--- src/rtl/bcd_to_bin_serial.sv ---
// Serial BCD-to-binary converter using reverse double-dabble.
// A captured BCD word is shifted right one bit per clock into a binary
// register. After each shift, every BCD nibble that is >= 8 has 3 subtracted.
// Words containing a non-decimal digit skip the conversion entirely. They
// complete with err set and an all-ones result.
module bcd_to_bin_serial #(
  parameter int unsigned DIGITS = 2,
  parameter int unsigned BIN_W  = 7
) (
  input  logic                clk,
  input  logic                rst_n,
  input  logic                in_valid,
  output logic                in_ready,
  input  logic [4*DIGITS-1:0] bcd_in,
  output logic                out_valid,
  input  logic                out_ready,
  output logic [BIN_W-1:0]    bin_out,
  output logic                err
);

  localparam int unsigned BcdW   = 4 * DIGITS;
  localparam int unsigned CntW   = $clog2(BcdW + 1);
  localparam int unsigned MaxDec = 10 ** DIGITS - 1;
  localparam logic [CntW-1:0] LastStep = CntW'(BcdW - 1);

  // Refuse to elaborate an unsupported digit count or too narrow an output.
  if (DIGITS < 1 || DIGITS > 4) begin : g_bad_digits
    $error("bcd_to_bin_serial: DIGITS must be in 1..4");
  end
  if (BIN_W < 32 && (32'd1 << BIN_W) <= MaxDec) begin : g_bad_width
    $error("bcd_to_bin_serial: BIN_W too narrow for DIGITS");
  end

  typedef enum logic [1:0] {StIdle, StShift, StDone} state_e;

  state_e            state_q, state_d;
  logic [BcdW-1:0]   bcd_q, bcd_d;
  logic [BcdW-1:0]   bin_q, bin_d;
  logic [CntW-1:0]   cnt_q, cnt_d;
  logic              out_valid_q, out_valid_d;
  logic [BIN_W-1:0]  bin_out_q, bin_out_d;
  logic              err_q, err_d;

  logic [BcdW-1:0]   bcd_shift, bcd_fix, bin_shift;
  logic [3:0]        nib;
  logic              digit_bad;

  // One reverse double-dabble step plus a check of the incoming digits.
  always_comb begin
    bcd_shift = bcd_q >> 1;
    bin_shift = {bcd_q[0], bin_q[BcdW-1:1]};
    bcd_fix   = '0;
    nib       = '0;
    for (int i = 0; i < int'(DIGITS); i++) begin
      nib = bcd_shift[4*i +: 4];
      if (nib >= 4'd8) nib = nib - 4'd3;
      bcd_fix[4*i +: 4] = nib;
    end
    digit_bad = 1'b0;
    for (int i = 0; i < int'(DIGITS); i++) begin
      if (bcd_in[4*i +: 4] > 4'd9) digit_bad = 1'b1;
    end
  end

  // Next-state, datapath and registered-output logic.
  always_comb begin
    state_d   = state_q;
    bcd_d     = bcd_q;
    bin_d     = bin_q;
    cnt_d     = cnt_q;
    bin_out_d = bin_out_q;
    err_d     = err_q;
    unique case (state_q)
      StIdle: begin
        if (in_valid) begin
          bcd_d = bcd_in;
          bin_d = '0;
          cnt_d = '0;
          if (digit_bad) begin
            state_d   = StDone;
            err_d     = 1'b1;
            bin_out_d = '1;
          end else begin
            state_d = StShift;
          end
        end
      end
      StShift: begin
        bcd_d = bcd_fix;
        bin_d = bin_shift;
        cnt_d = cnt_q + 1'b1;
        if (cnt_q == LastStep) begin
          state_d   = StDone;
          // High bits are zero for decimal input, so truncation is lossless.
          bin_out_d = BIN_W'(bin_shift);
          err_d     = 1'b0;
        end
      end
      StDone: begin
        if (out_valid_q && out_ready) state_d = StIdle;
      end
      default: state_d = StIdle;
    endcase
    // out_valid follows DONE by one cycle and drops on the accepting edge.
    out_valid_d = (state_q == StDone) && !(out_valid_q && out_ready);
  end

  // State and datapath registers.
  always_ff @(posedge clk or negedge rst_n) begin
    if (!rst_n) begin
      state_q     <= StIdle;
      bcd_q       <= '0;
      bin_q       <= '0;
      cnt_q       <= '0;
      out_valid_q <= 1'b0;
      bin_out_q   <= '0;
      err_q       <= 1'b0;
    end else begin
      state_q     <= state_d;
      bcd_q       <= bcd_d;
      bin_q       <= bin_d;
      cnt_q       <= cnt_d;
      out_valid_q <= out_valid_d;
      bin_out_q   <= bin_out_d;
      err_q       <= err_d;
    end
  end

  assign in_ready  = (state_q == StIdle);
  assign out_valid = out_valid_q;
  assign bin_out   = bin_out_q;
  assign err       = err_q;

endmodule

--- config.mk ---
export PLATFORM = asap7
export DESIGN_NAME = bcd_to_bin_serial
export DESIGN_NICKNAME = d
export VERILOG_FILES = /design/src/rtl/bcd_to_bin_serial.sv
export SDC_FILE = /design/constraint.sdc
export NUM_CORES = 1
export LEC_CHECK = 0
export BUFFER_PORTS_ARGS = -buffer_cell BUFx2_ASAP7_75t_R
export CORE_MARGIN = 1
export CORE_UTILIZATION = 35
export CORNER = BC
export DETAILED_ROUTE_END_ITERATION = 10
export HOLD_SLACK_MARGIN = 3.0
export SLEW_MARGIN = 5
export SYNTH_ARGS = -nofsm -noshare
export SYNTH_HDL_FRONTEND = slang
export SYNTH_SLANG_ARGS = --single-unit
--- constraint.sdc ---
# times in ps, capacitances in fF
create_clock -name clk -period 370 [get_ports clk]
set_input_delay 55.5 -clock clk [delete_from_list [all_inputs] [get_ports clk]]
set_output_delay 55.5 -clock clk [all_outputs]
set_load 1 [all_outputs]
Word level (Yosys, flattened, before mapping)
Index checks and enable logic that the tools add are counted.
- bits in registers: 31
- input bits: 12
- output and inout bits: 10
- logic and storage cells: 52
- reductions and logical operators: 8
- multiplexer cells: 23
- equal/unequal tests: 7
- $lt $le $gt $ge: 4
- $add $sub $neg: 3
- operator list (operator ; count):
    one-hot mux 8 bit (2 select lines) ; 2
    2-to-1 mux 7 bit ; 3
    2-to-1 mux 8 bit ; 2
    one-hot mux 7 bit (2 select lines) ; 1
    2-to-1 mux 4 bit ; 3
    > comparator 4 bit (second input constant) ; 2
    2-to-1 mux 2 bit ; 4
    one-hot mux 4 bit (2 select lines) ; 1
    inequality test 2 bit (second input constant) ; 3
    one-hot mux 2 bit (3 select lines) ; 1
    2-to-1 mux 1 bit ; 5
    adder 4 x 1 -> 4 bit (second input constant) ; 1
    equality test 4 x 3 -> 1 bit (second input constant) ; 1
    >= comparator 3 x 4 -> 1 bit (second input constant) ; 1
    >= comparator 4 bit (second input constant) ; 1
    AND reduction 4 bit ; 1
    subtractor 3 x 2 -> 4 bit (second input constant) ; 1
    subtractor 4 x 2 -> 4 bit (second input constant) ; 1
    AND reduction 3 bit ; 1
    equality test 2 x 1 -> 1 bit (second input constant) ; 1
    equality test 2 bit (second input constant) ; 1
    logical AND 1 bit ; 2
    logical NOT 2 bit ; 1
    inequality test 2 x 1 -> 1 bit (second input constant) ; 1
    4 further kinds ; 4

Depth between registers and ports, before layout
Gate-level depths: netlist (run 1).
- depth in word-level cells: 6
- depth in mapped cells: 6
- gate-level depth less buffers: 4

Worst setup path before layout (run 1)
No wires, ideal clock.
- kind: reg-to-reg
- from: register state_q[1]
- to: register bcd_q[0]
- setup slack: 213.0 ps
- library setup time: 15.3 ps
- path buffers: 1
- stages on the path, launching flop included: 6
- required time: 354.7 ps
- data arrival time: 141.6 ps
- period minus slack after synthesis: 157.0 ps
- cells stage by stage: DFFASRHQNx1 INVx2 AO21x2 BUFx4f AO221x1 OAI21x1
- word-level cells in the longest chain between the ends: 3
- elaborated cells on any way between the ends: 6
- those cells by class: eq/ne: 2; mux: 1; reduce/logical: 3
- RTL lines (element ; RTL line ; RTL):
    start: declaration ; 36 ; state_e state_q, state_d;
    start signal: assignment ; 111 ; state_q <= StIdle;
    start signal: assignment ; 119 ; state_q <= state_d;
    equality test 2 x 1 -> 1 bit or logical NOT 2 bit (tied branches) ; 73 ; unique case (state_q)
    nonzero test 2 bit (no source line) or inequality test 2 bit (tied branches) ; n/a ;
    AND reduction 2 bit (no source line) ; n/a ;
    end signal: assignment ; 112 ; bcd_q <= '0;
    end signal: assignment ; 120 ; bcd_q <= bcd_d;
    end: declaration ; 37 ; logic [BcdW-1:0] bcd_q, bcd_d;
Parallel ways exist; a longest one is shown, timed or not.
A chain may end at the register's enable or synchronous reset.

Worst setup path in the final report (run 1)
- from: register state_q[0]
- to: register bin_out_q[4], in the netlist bin_out[4]
- word-level cells in the longest chain between the ends: 3
- elaborated cells on any way between the ends: 8
- those cells by class: eq/ne: 4; mux: 1; reduce/logical: 3
- RTL lines (element ; RTL line ; RTL):
    equality test 2 x 1 -> 1 bit or logical NOT 2 bit (tied branches) ; 73 ;
    inequality test 2 bit (no source line), or another cell as far along ; n/a ;
    AND reduction 4 bit (no source line) ; n/a ;
    end signal: assignment ; 124 ; bin_out_q <= bin_out_d;
    end: declaration ; 41 ; logic [BIN_W-1:0] bin_out_q, bin_out_d;
Parallel ways exist; a longest one is shown, timed or not.

==> results by group, run 1 <==
Detailed routing
  • DRC Markers: 0
  • DRT Wirelength: between 300 and 400 um
  • ANT nets after route: 0
  • WL/cell: between 1 and 1.5 um
  • Via count: between 1000 and 1500
  • Initial drt markers: 36
  • Drt first pass iters: 2
  • Vias per cell: 5.78

Worst setup path
  • Setup CP Type: reg2reg
  • Crit-path max FO: 18
  • CP max-delay cell: DFFASRHQNx1
  • CP Data Arrival Time: 245 ps
  • CP endpoint kind: flop
  • Crit path launch type: flop
  • WP data required: 394 ps
  • Critical Path Max Stage Delay: around 76 ps
  • Cell chain of the critical path: INVx1 > AND2x6 > AO221x1 > AOI21x1

Floorplanning
  • Core area: 62.2 um^2
  • # IOs: 22
  • Row count: 29
  • DIE HEIGHT: around 10 um
  • Die Area: 100 um^2
  • Die Wd: roughly 10 um
  • Starting utilization of the core area: 0.361

Finish
  • Share of cells above drive strength 1: 0.255
  • Most frequent cells in the layout: DFFASRHQNx1, TIEHIx1, BUFx2
  • Final cell count without fillers: 250
  • Layout area overhead: 20.2%
  • NumNets Final: 203
  • Register Area: 11.4 um^2
  • Filler cells: 342
  • Antenna cells: 0
  • Multi-input logic area: 9.17 um^2

GRT
  • Largest net degree at the start of global routing: 31
  • Total grt overflow: 0
  • Vias in the first global route: 1311
  • First-pass GRT wire length: approximately 630 um
  • Total GRT Usage: 0.0489

Clocking
  • Root buffer cell: BUFx2
  • Worst-Skew Late Latency: 37 ps
  • CTS resizes: 0
  • Clock sink count: 30
  • CTS Buf Count: 5
  • Setup Buffers After CTS: 0
  • CTS tree: built
  • CTS Hold Bufs: 0
  • CTS clock-pin slew for the worst setup and hold paths: 23 ps
  • CTS Buffer Depth: 2
  • Htree depth: 2

Status
  • Status: finished clean

Timing
  • Slew @ Worst Pin: 97.2 ps
  • Crit share post-route: 0.598
  • Tmin final: 221 ps
  • Final setup vio count: 0
  • Fin Setup TNS: 0 ps
  • Fin. max-slew vios: 0
  • Achievable clock frequency: 4520 MHz
  • RSZ-0062 raised after global routing: no
  • Slew margin rel.: 0.696
  • Fin. Hold Viols: 0
  • Max Clock Skew: between 2 and 3 ps

Flow run
  • # Max-Cap Violations: 0

Logic synthesis
  • Area leader, netlist: DFFASRHQNx1
  • Top post-synthesis cells by area: DFFASRHQNx1, AOI21x1, OAI22x1
  • Warnings from Yosys: 1
  • Avg Synthesized Cell Area: 0.158 um^2
  • Seq/Total Area, Yosys: 0.506
  • Cell area after synthesis: 22.5 um^2
  • Cells after Synth: 142
  • Synth top area share: 0.506
  • Unique masters post-synth: 29
  • #FFs+latches synth: 30

Placement
  • # port buffers: 21
  • Detail Placement HPWL: 270 um
  • RePlAce Congestion: 0.517
  • Cell Count Post-Placement: 242

Power and ir drop
  • Power Density: 17500 mW/mm^2
  • Lkg Pwr: 12.4 nW
  • Max IR drop VDD: 2700 uV

Worst hold path
  • Hold Crit Class: in2async
==> critical path: cells and delay by family (launching register included) <==
family	cells	cell delay, ps
simple gates	1	30
buf+inv	1	27
flops	1	76
compound gates	2	66
==> path summary, 6_finish.rpt <==
path / endpoint / from / slack, ps / cells after the start
worst max-delay path: bin_out[4] / state_q[0] / 149 / 4
worst min-delay path: bin_out[1] / rst_n / 29 / 1
worst max register to register: bin_out[4] / state_q[0] / 149 / 4
worst min register to register: bin_q[1] / bin_q[1] / 39 / 1
max in group asynchronous: state_q[0] / rst_n / 319 / 1
min in group clk: bcd_q[7] / bcd_in[7] / 32 / 2
==> power by group <==
part	leakage, nW	switching [mW]	total [mW]	internal [mW]
Sequential	3.47	0.0514	0.199	0.148
Clock	0.663	0.0456	0.0957	0.0501
Combinational	8.25	0.0930	0.178	0.0854
==> state kept, by name, summed over array words and instances, names as in the netlist <==
register and cells:
bcd_q 8, bin_out 7, bin_q 7, cnt_q 4, state_q 2, err 1
out_valid 1
==> cell type report <==
class,count,area share
sequential,30,0.421
multi-input combinational,79,0.340
tap,58,0.0626
timing repair buffer,21,0.0567
tie,30,0.0486
inverter,24,0.0394
clock buffer,7,0.0286
clock inverter,1,0.00324
==> metrics by stage <==
| stage | instance area [um^2] | utilization | power, mW | setup WS [ps] | hold WS (ps) |
|---|---|---|---|---|---|
| final | 27.0 | 0.434 | 0.473 | 149 | 29.2 |
| after global routing | 27.0 | 0.434 | 0.490 | 145 | 30.6 |
| after CTS | 27.0 | 0.434 | 0.475 | 154 | 32.0 |
| after detailed placement | 26.1 | 0.421 | 0.382 | 156 | 38.6 |
| after global placement | 26.1 | 0.421 | 0.381 | 160 | 39.1 |
| after floorplan | 23.7 | - | 0.374 | 213 | 36.6 |
==> cells by family (layout without fill, tap and decap cells) <==
family | count (synthesis) | in the layout | synth area share
other | 1 | 30 | 0.00195
xor gates and xnor gates | 2 | 2 | 0.0143
DFF | 30 | 30 | 0.506
and+or+nand+nor | 29 | 29 | 0.134
buffers and inverters | 32 | 53 | 0.0837
AOI/OAI and AO/OA | 48 | 48 | 0.260
==> routing by layer <==
metal / GRT usage / vias to the layer above / wire [um]
M1: - / 550 / -
M3: 0.0880 / 72 / 170
M6: 0 / 0 / 0
M7: 0 / - / 0
M5: 0.0106 / 0 / 6
M2: 0.117 / 813 / 151
M4: 0.0241 / 10 / 38
==> cells in the mapped netlist <==
master,number
AO21x1,5
AND2x6,1
OA21x2,5
BUFx2,2
AO21x2,1
BUFx3,2
OR4x1,1
BUFx4f,3
AO221x1,2
AND2x4,2
OR3x1,6
INVx2,1
AOI221x1,2
AOI21x1,11
AND3x1,9
TIEHIx1,1
XNOR2x2,2
BUFx6f,1
OAI22x1,7
AO32x1,2
INVx1,23
DFFASRHQNx1,30
OA211x2,5
AOI22x1,1
AND2x2,1
NAND2x2,1
NAND2x1,7
NOR3x2,1
OAI21x1,7
(Power assumes the default switching activity.)
==> run 2, diff against run 1 <==
--- a/config.mk
+++ b/config.mk
@@ -5,6 +5,7 @@
 export SDC_FILE = /design/constraint.sdc
 export NUM_CORES = 1
 export LEC_CHECK = 0
+export ABC_AREA = 1
 export BUFFER_PORTS_ARGS = -buffer_cell BUFx2_ASAP7_75t_R
 export CORE_MARGIN = 1
 export CORE_UTILIZATION = 35
==> constraint.sdc (replaced) <==
# times in ps, capacitances in fF
create_clock -name clk -period 180 [get_ports clk]
set_input_delay 27 -clock clk [delete_from_list [all_inputs] [get_ports clk]]
set_output_delay 27 -clock clk [all_outputs]
set_load 1 [all_outputs]
==> results by group, run 2 <==
GRT
  • Total GRT Usage: 0.0511
  • Total grt overflow: 0
  • Vias in the first global route: 1514
  • Largest net degree at the start of global routing: 31
  • First-pass GRT wire length: 695 um

Timing
  • Achievable clock frequency: 5820 MHz
  • Slew margin rel.: 0.665
  • Fin Setup TNS: 0 ps
  • RSZ-0062 raised after global routing: no
  • Max Clock Skew: 2.73 ps
  • Crit share post-route: 0.955
  • Tmin final: 172 ps
  • Final setup vio count: 0
  • Fin. Hold Viols: 1
  • Slew @ Worst Pin: 107 ps
  • Fin Hold WS: -0.104 ps
  • Fin. max-slew vios: 0

Floorplanning
  • Core area: 67.4 um^2
  • Die Area: 108 um^2
  • Starting utilization of the core area: 0.365
  • # IOs: 22
  • Row count: 30
  • Die Wd: 10.4 um
  • DIE HEIGHT: 10.4 um

Clocking
  • Htree depth: 2
  • CTS Buf Count: 5
  • CTS resizes: 0
  • CTS tree: built
  • Clock sink count: 30
  • Root buffer cell: BUFx2
  • Worst-Skew Late Latency: 37 ps
  • CTS clock-pin slew for the worst setup and hold paths: 21 ps
  • CTS Buffer Depth: 2

Detailed routing
  • Drt first pass iters: 4
  • Initial drt markers: 12
  • Vias per cell: 5.51
  • ANT nets after route: 0
  • Via count: 1614
  • DRC Markers: 0
  • DRT Wirelength: 414 um
  • WL/cell: between 1 and 1.5 um

Finish
  • Antenna cells: 0
  • Biggest register: bcd_q
  • Most frequent cells in the layout: DFFASRHQNx1, TIEHIx1, BUFx2
  • Layout area overhead: 24.8%
  • NumNets Final: 244
  • Share of cells above drive strength 1: 0.270
  • Filler cells: around 380
  • Max reg flops: 8

Power and ir drop
  • Max IR drop VDD: 7140 uV
  • Lkg Pwr: 15.0 nW
  • Total power: 1.22 mW
  • Power Density: 39900 mW/mm^2

Worst setup path
  • Crit path launch type: flop
  • CP Data Arrival Time: 196 ps
  • Setup CP Type: reg2reg
  • WP data required: 204 ps
  • R2R Path Start: state_q[0]
  • R2R Setup Slk: 8 ps
  • CP endpoint kind: flop
  • RR Endpoint: cnt_q[2]
  • Crit-path max FO: 14
  • Reg2reg path depth: 6

Status
  • Violated checks: hold timing
  • Status: complete, but fails checks

Logic synthesis
  • Warnings from Yosys: 1
  • Cells after Synth: 166
  • Most frequent cell after synthesis: DFFASRHQNx1
  • Unique masters post-synth: 27
  • Cell area after synthesis: 24.6 um^2
  • Most instantiated cells after synthesis: DFFASRHQNx1, INVx1, NAND2x1, OAI21x1, AO21x1
  • Area leader, netlist: DFFASRHQNx1
  • Top post-synthesis cells by area: DFFASRHQNx1, NAND2x1, OAI21x1
  • Async SR Flop Fraction: 1.00
  • #FFs+latches synth: 30
  • Seq/Total Area, Yosys: 0.463
  • Synth top area share: 0.463
  • Avg Synthesized Cell Area: between 0.1 and 0.15 um^2
  • Post-synth top flop: DFFASRHQNx1

Placement
  • Detail Placement HPWL: 318 um
  • # port buffers: 21
  • RePlAce Congestion: 0.508

Flow run
  • # Max-Cap Violations: 0

Worst hold path
  • Hold Crit Class: in2async
==> run 2: cell types whose count changed after synthesis, sizes merged, moves of 4 or more <==
cell,delta
AO32,+5
OAI21,+6
AND3,-8
OR3,-6
NAND2,+16
AO21,+5
OA211,-5
INV,+6
OAI22,-4
NOR2,+9
NAND3,+9
==> run 2: kinds of logic (layout without fill, tap and decap cells) <==
family,after synthesis,in the layout,share of synthesized area
AO/OA/AOI/OAI,48,48,0.218
XOR/XNOR,2,2,0.0131
buffers and inverters,36,74,0.0902
flip-flops,30,30,0.463
other,1,30,0.00178
AND/OR/NAND/NOR,49,49,0.214
==> run 2: worst max-delay path by stage <==
stage	startpoint	to	slack [ps]	cells after the start
2_1_floorplan	state_q[0]	bin_out[0]	10	7
3_3_place_gp	state_q[0]	state_q[0]	6	6
3_5_place_dp	state_q[0]	state_q[0]	5	6
4_1_cts	state_q[0]	bin_out[4]	6	8
5_1_grt	state_q[0]	bin_out[3]	4	8
6_report	state_q[0]	cnt_q[2]	8	6
==> run 2: per-layer routing <==
metal	up-vias	track usage	routed length, um
M3	65	0.0905	191
M7	-	0	0
M2	894	0.118	178
M6	0	0	0
M5	0	0.0259	17
M4	17	0.0186	27
M1	638	-	-
==> run 2: power breakdown <==
part           total [mW]  internal [mW]  leakage, nW  switching [mW]
Sequential          0.393          0.338         3.38          0.0556
Clock               0.192          0.106        0.641          0.0858
Combinational       0.638          0.269         11.0           0.370
==> run 2: critical path: stages, from the launching register on <==
cell and delay [ps]:
DFFASRHQNx1 52, BUFx6f 18, INVx8 7, OAI21x1 14, BUFx3 28, AO21x1 19
AND2x2 15
==> run 2: per-stage QoR <==
step	instance area [um^2]	hold WS (ps)	worst slack, ps	instances	utilization
6_report	30.7	-0.104	8.14	293	0.455
5_1_grt	30.7	3.45	4.19	293	0.455
4_1_cts	30.4	3.22	6.19	290	0.452
3_5_place_dp	29.3	36.4	5.23	279	0.434
3_3_place_gp	29.3	36.2	6.04	279	0.434
2_1_floorplan	25.8	10.1	9.61	195	-
==> run 2: repair_timing <==
item | 4_1_cts | 5_1_grt
gates cloned | 0 | 0
hold endpoints to repair | 1 | 1
endpoints found under the setup margin | 1 | 7
pin swaps | 0 | 1
setup buffers | 2 | 2
hold buffers | 1 | 1
==> run 2: area by class of cell <==
type,count,area (um^2),area share
sequential,30,11.4,0.371
multi-input combinational,99,10.9,0.357
timing repair buffer,36,2.93,0.0956
tap,60,1.75,0.0571
inverter,30,1.52,0.0495
tie,30,1.31,0.0428
clock buffer,8,0.846,0.0276
==> run 3, diff against run 2 <==
==> constraint.sdc (replaced) <==
# times in ps, capacitances in fF
create_clock -name clk -period 140 [get_ports clk]
set_input_delay 21 -clock clk [delete_from_list [all_inputs] [get_ports clk]]
set_output_delay 21 -clock clk [all_outputs]
set_load 1 [all_outputs]
==> results by group, run 3 (synthesized netlist as in run 2, its figures left out) <==
Status
  • Status: complete, but fails checks
  • Violated checks: setup timing

Detailed routing
  • ANT nets after route: 0
  • DRT Wirelength: 433 um
  • DRC Markers: 0
  • Via count: 1683
  • WL M3: 211 um
  • Routed length on M4: 24 um
  • WL/cell: 1.37 um
  • Drt first pass iters: 2
  • Vias per cell: between 5 and 6
  • M2 WL: 178 um
  • Top sig layer: M5
  • Initial drt markers: 10

Worst setup path
  • R2R Path Start: state_q[1]
  • WP buf/inv: 4
  • R2R Setup Slk: -25 ps
  • CP dominant cell by count: BUFx6f
  • Cell chain of the critical path: BUFx6f > NAND2x2 > INVx2 > BUFx3 > BUFx6f
  • CP max-delay cell: DFFASRHQNx1
  • Cell count along the critical path: 5
  • CP Data Arrival Time: 144 ps
  • Crit path launch type: flop
  • Setup CP Type: reg2out
  • WP data required: 119 ps
  • CP top delay family: buffers and inverters
  • Crit-path max FO: 3
  • CP endpoint kind: output port
  • Reg2reg path depth: 7
  • RR Endpoint: bin_out[0]
  • Critical Path Max Stage Delay: around 44 ps

Power and ir drop
  • Lkg Pwr: roughly 18 nW
  • Max IR drop VDD: 10400 uV
  • Total power: 1.77 mW
  • Power Density: 52600 mW/mm^2

Placement
  • Pre-CTS setup slack: -20.4 ps
  • Detail Placement HPWL: 321 um
  • Placed inst area: between 30 and 40 um^2
  • Cell Count Post-Placement: 293
  • RePlAce Congestion: around 0.54
  • # port buffers: 21

Floorplanning
  • Starting utilization of the core area: 0.365
  • DIE HEIGHT: 10.4 um
  • # IOs: 22
  • Core area: 67.4 um^2
  • Die Area: around 110 um^2
  • Die Wd: between 10 and 15 um
  • Row count: 30

Clocking
  • CTS tree: built
  • Clock sink count: 30
  • Worst-Skew Late Latency: 36 ps
  • Root buffer cell: BUFx2
  • CTS Buffer Depth: 2
  • Htree depth: 2
  • CTS Buf Count: 5
  • CTS clock-pin slew for the worst setup and hold paths: 21 ps

Timing
  • Fin. max-slew vios: 0
  • Crit share post-route: 1.18
  • Slew margin rel.: 0.685
  • Fin. Hold Viols: 0
  • Achievable clock frequency: between 6000 and 7000 MHz
  • Post-route worst setup slack: -24.9 ps
  • Final setup vio count: 30
  • Slew @ Worst Pin: 101 ps
  • RSZ-0062 raised after global routing: yes
  • Max Clock Skew: ~2.4 ps
  • Fin Hold WS: roughly 5.7 ps
  • Tmin final: 165 ps
  • Fin Setup TNS: -450 ps

Finish
  • Share of cells above drive strength 1: 0.361
  • Biggest register: bcd_q
  • Antenna cells: 0
  • Most frequent cells in the layout: BUFx2, DFFASRHQNx1, TIEHIx1
  • Layout area overhead: 37.1%
  • Most common cell after layout, fill and taps aside: BUFx2
  • Max reg flops: 8
  • Post-route cell area: 33.7 um^2
  • NumNets Final: 266
  • Core Util, Final: 0.500
  • Final cell count without fillers: 315

GRT
  • Vias in the first global route: between 1500 and 2000
  • Largest net degree at the start of global routing: 31
  • Total grt overflow: 0
  • Total GRT Usage: 0.0528
  • First-pass GRT wire length: around 720 um

Worst hold path
  • Hold Crit Start: bcd_in[4]
  • WHS Endpoint: bcd_q[4]
  • Hold Path Depth: 4
  • Hold Crit Class: in2reg

Flow run
  • # Max-Cap Violations: 0
## run 3: how the worst max path moves through the flow
| stage | to | slack, ps | startpoint |
|---|---|---|---|
| 2_1_floorplan | err | -30 | state_q[0] |
| 3_3_place_gp | bin_out[4] | -19 | state_q[0] |
| 3_5_place_dp | bin_out[5] | -20 | state_q[0] |
| 4_1_cts | in_ready | -27 | state_q[0] |
| 5_1_grt | in_ready | -31 | state_q[0] |
| 6_report | in_ready | -25 | state_q[0] |
## run 3: per-layer routing
layer  vias to the layer above  GRT usage
M1                         681          -
M3                          59      0.103
M4                          19     0.0197
M5                           0     0.0236
M6                           0          0
M2                         924      0.113
M7                           -          0
## run 3: final cells by class
cell class,instances,area [um^2]
clock buffer,8,0.846
inverter,30,1.53
sequential,30,11.4
tie,30,1.31
multi-input combinational,99,11.4
tap,60,1.75
fill,388,33.7
timing repair buffer,58,5.45
## run 3: timing repair
action	CTS	global route
resized for setup	14	1
setup buffers	6	1
cloned	1	0
hold buffers	5	1
pin swaps	17	10
hold endpoints to repair	33	1
endpoints found under the setup margin	27	30
## run 3: power breakdown
part           switching, mW  internal, mW
Clock                  0.109         0.137
Sequential            0.0579         0.434
Combinational          0.542         0.492
Total                  0.709          1.06
## run 3: worst register-to-register path, stage by stage, from the launching register on
cell and delay, ps:
DFFASRHQNx1 51, BUFx3 22, NAND2x2 15, INVx6 9, AOI21x1 12, BUFx6f 18, NAND3x1 14, NAND2x1 10
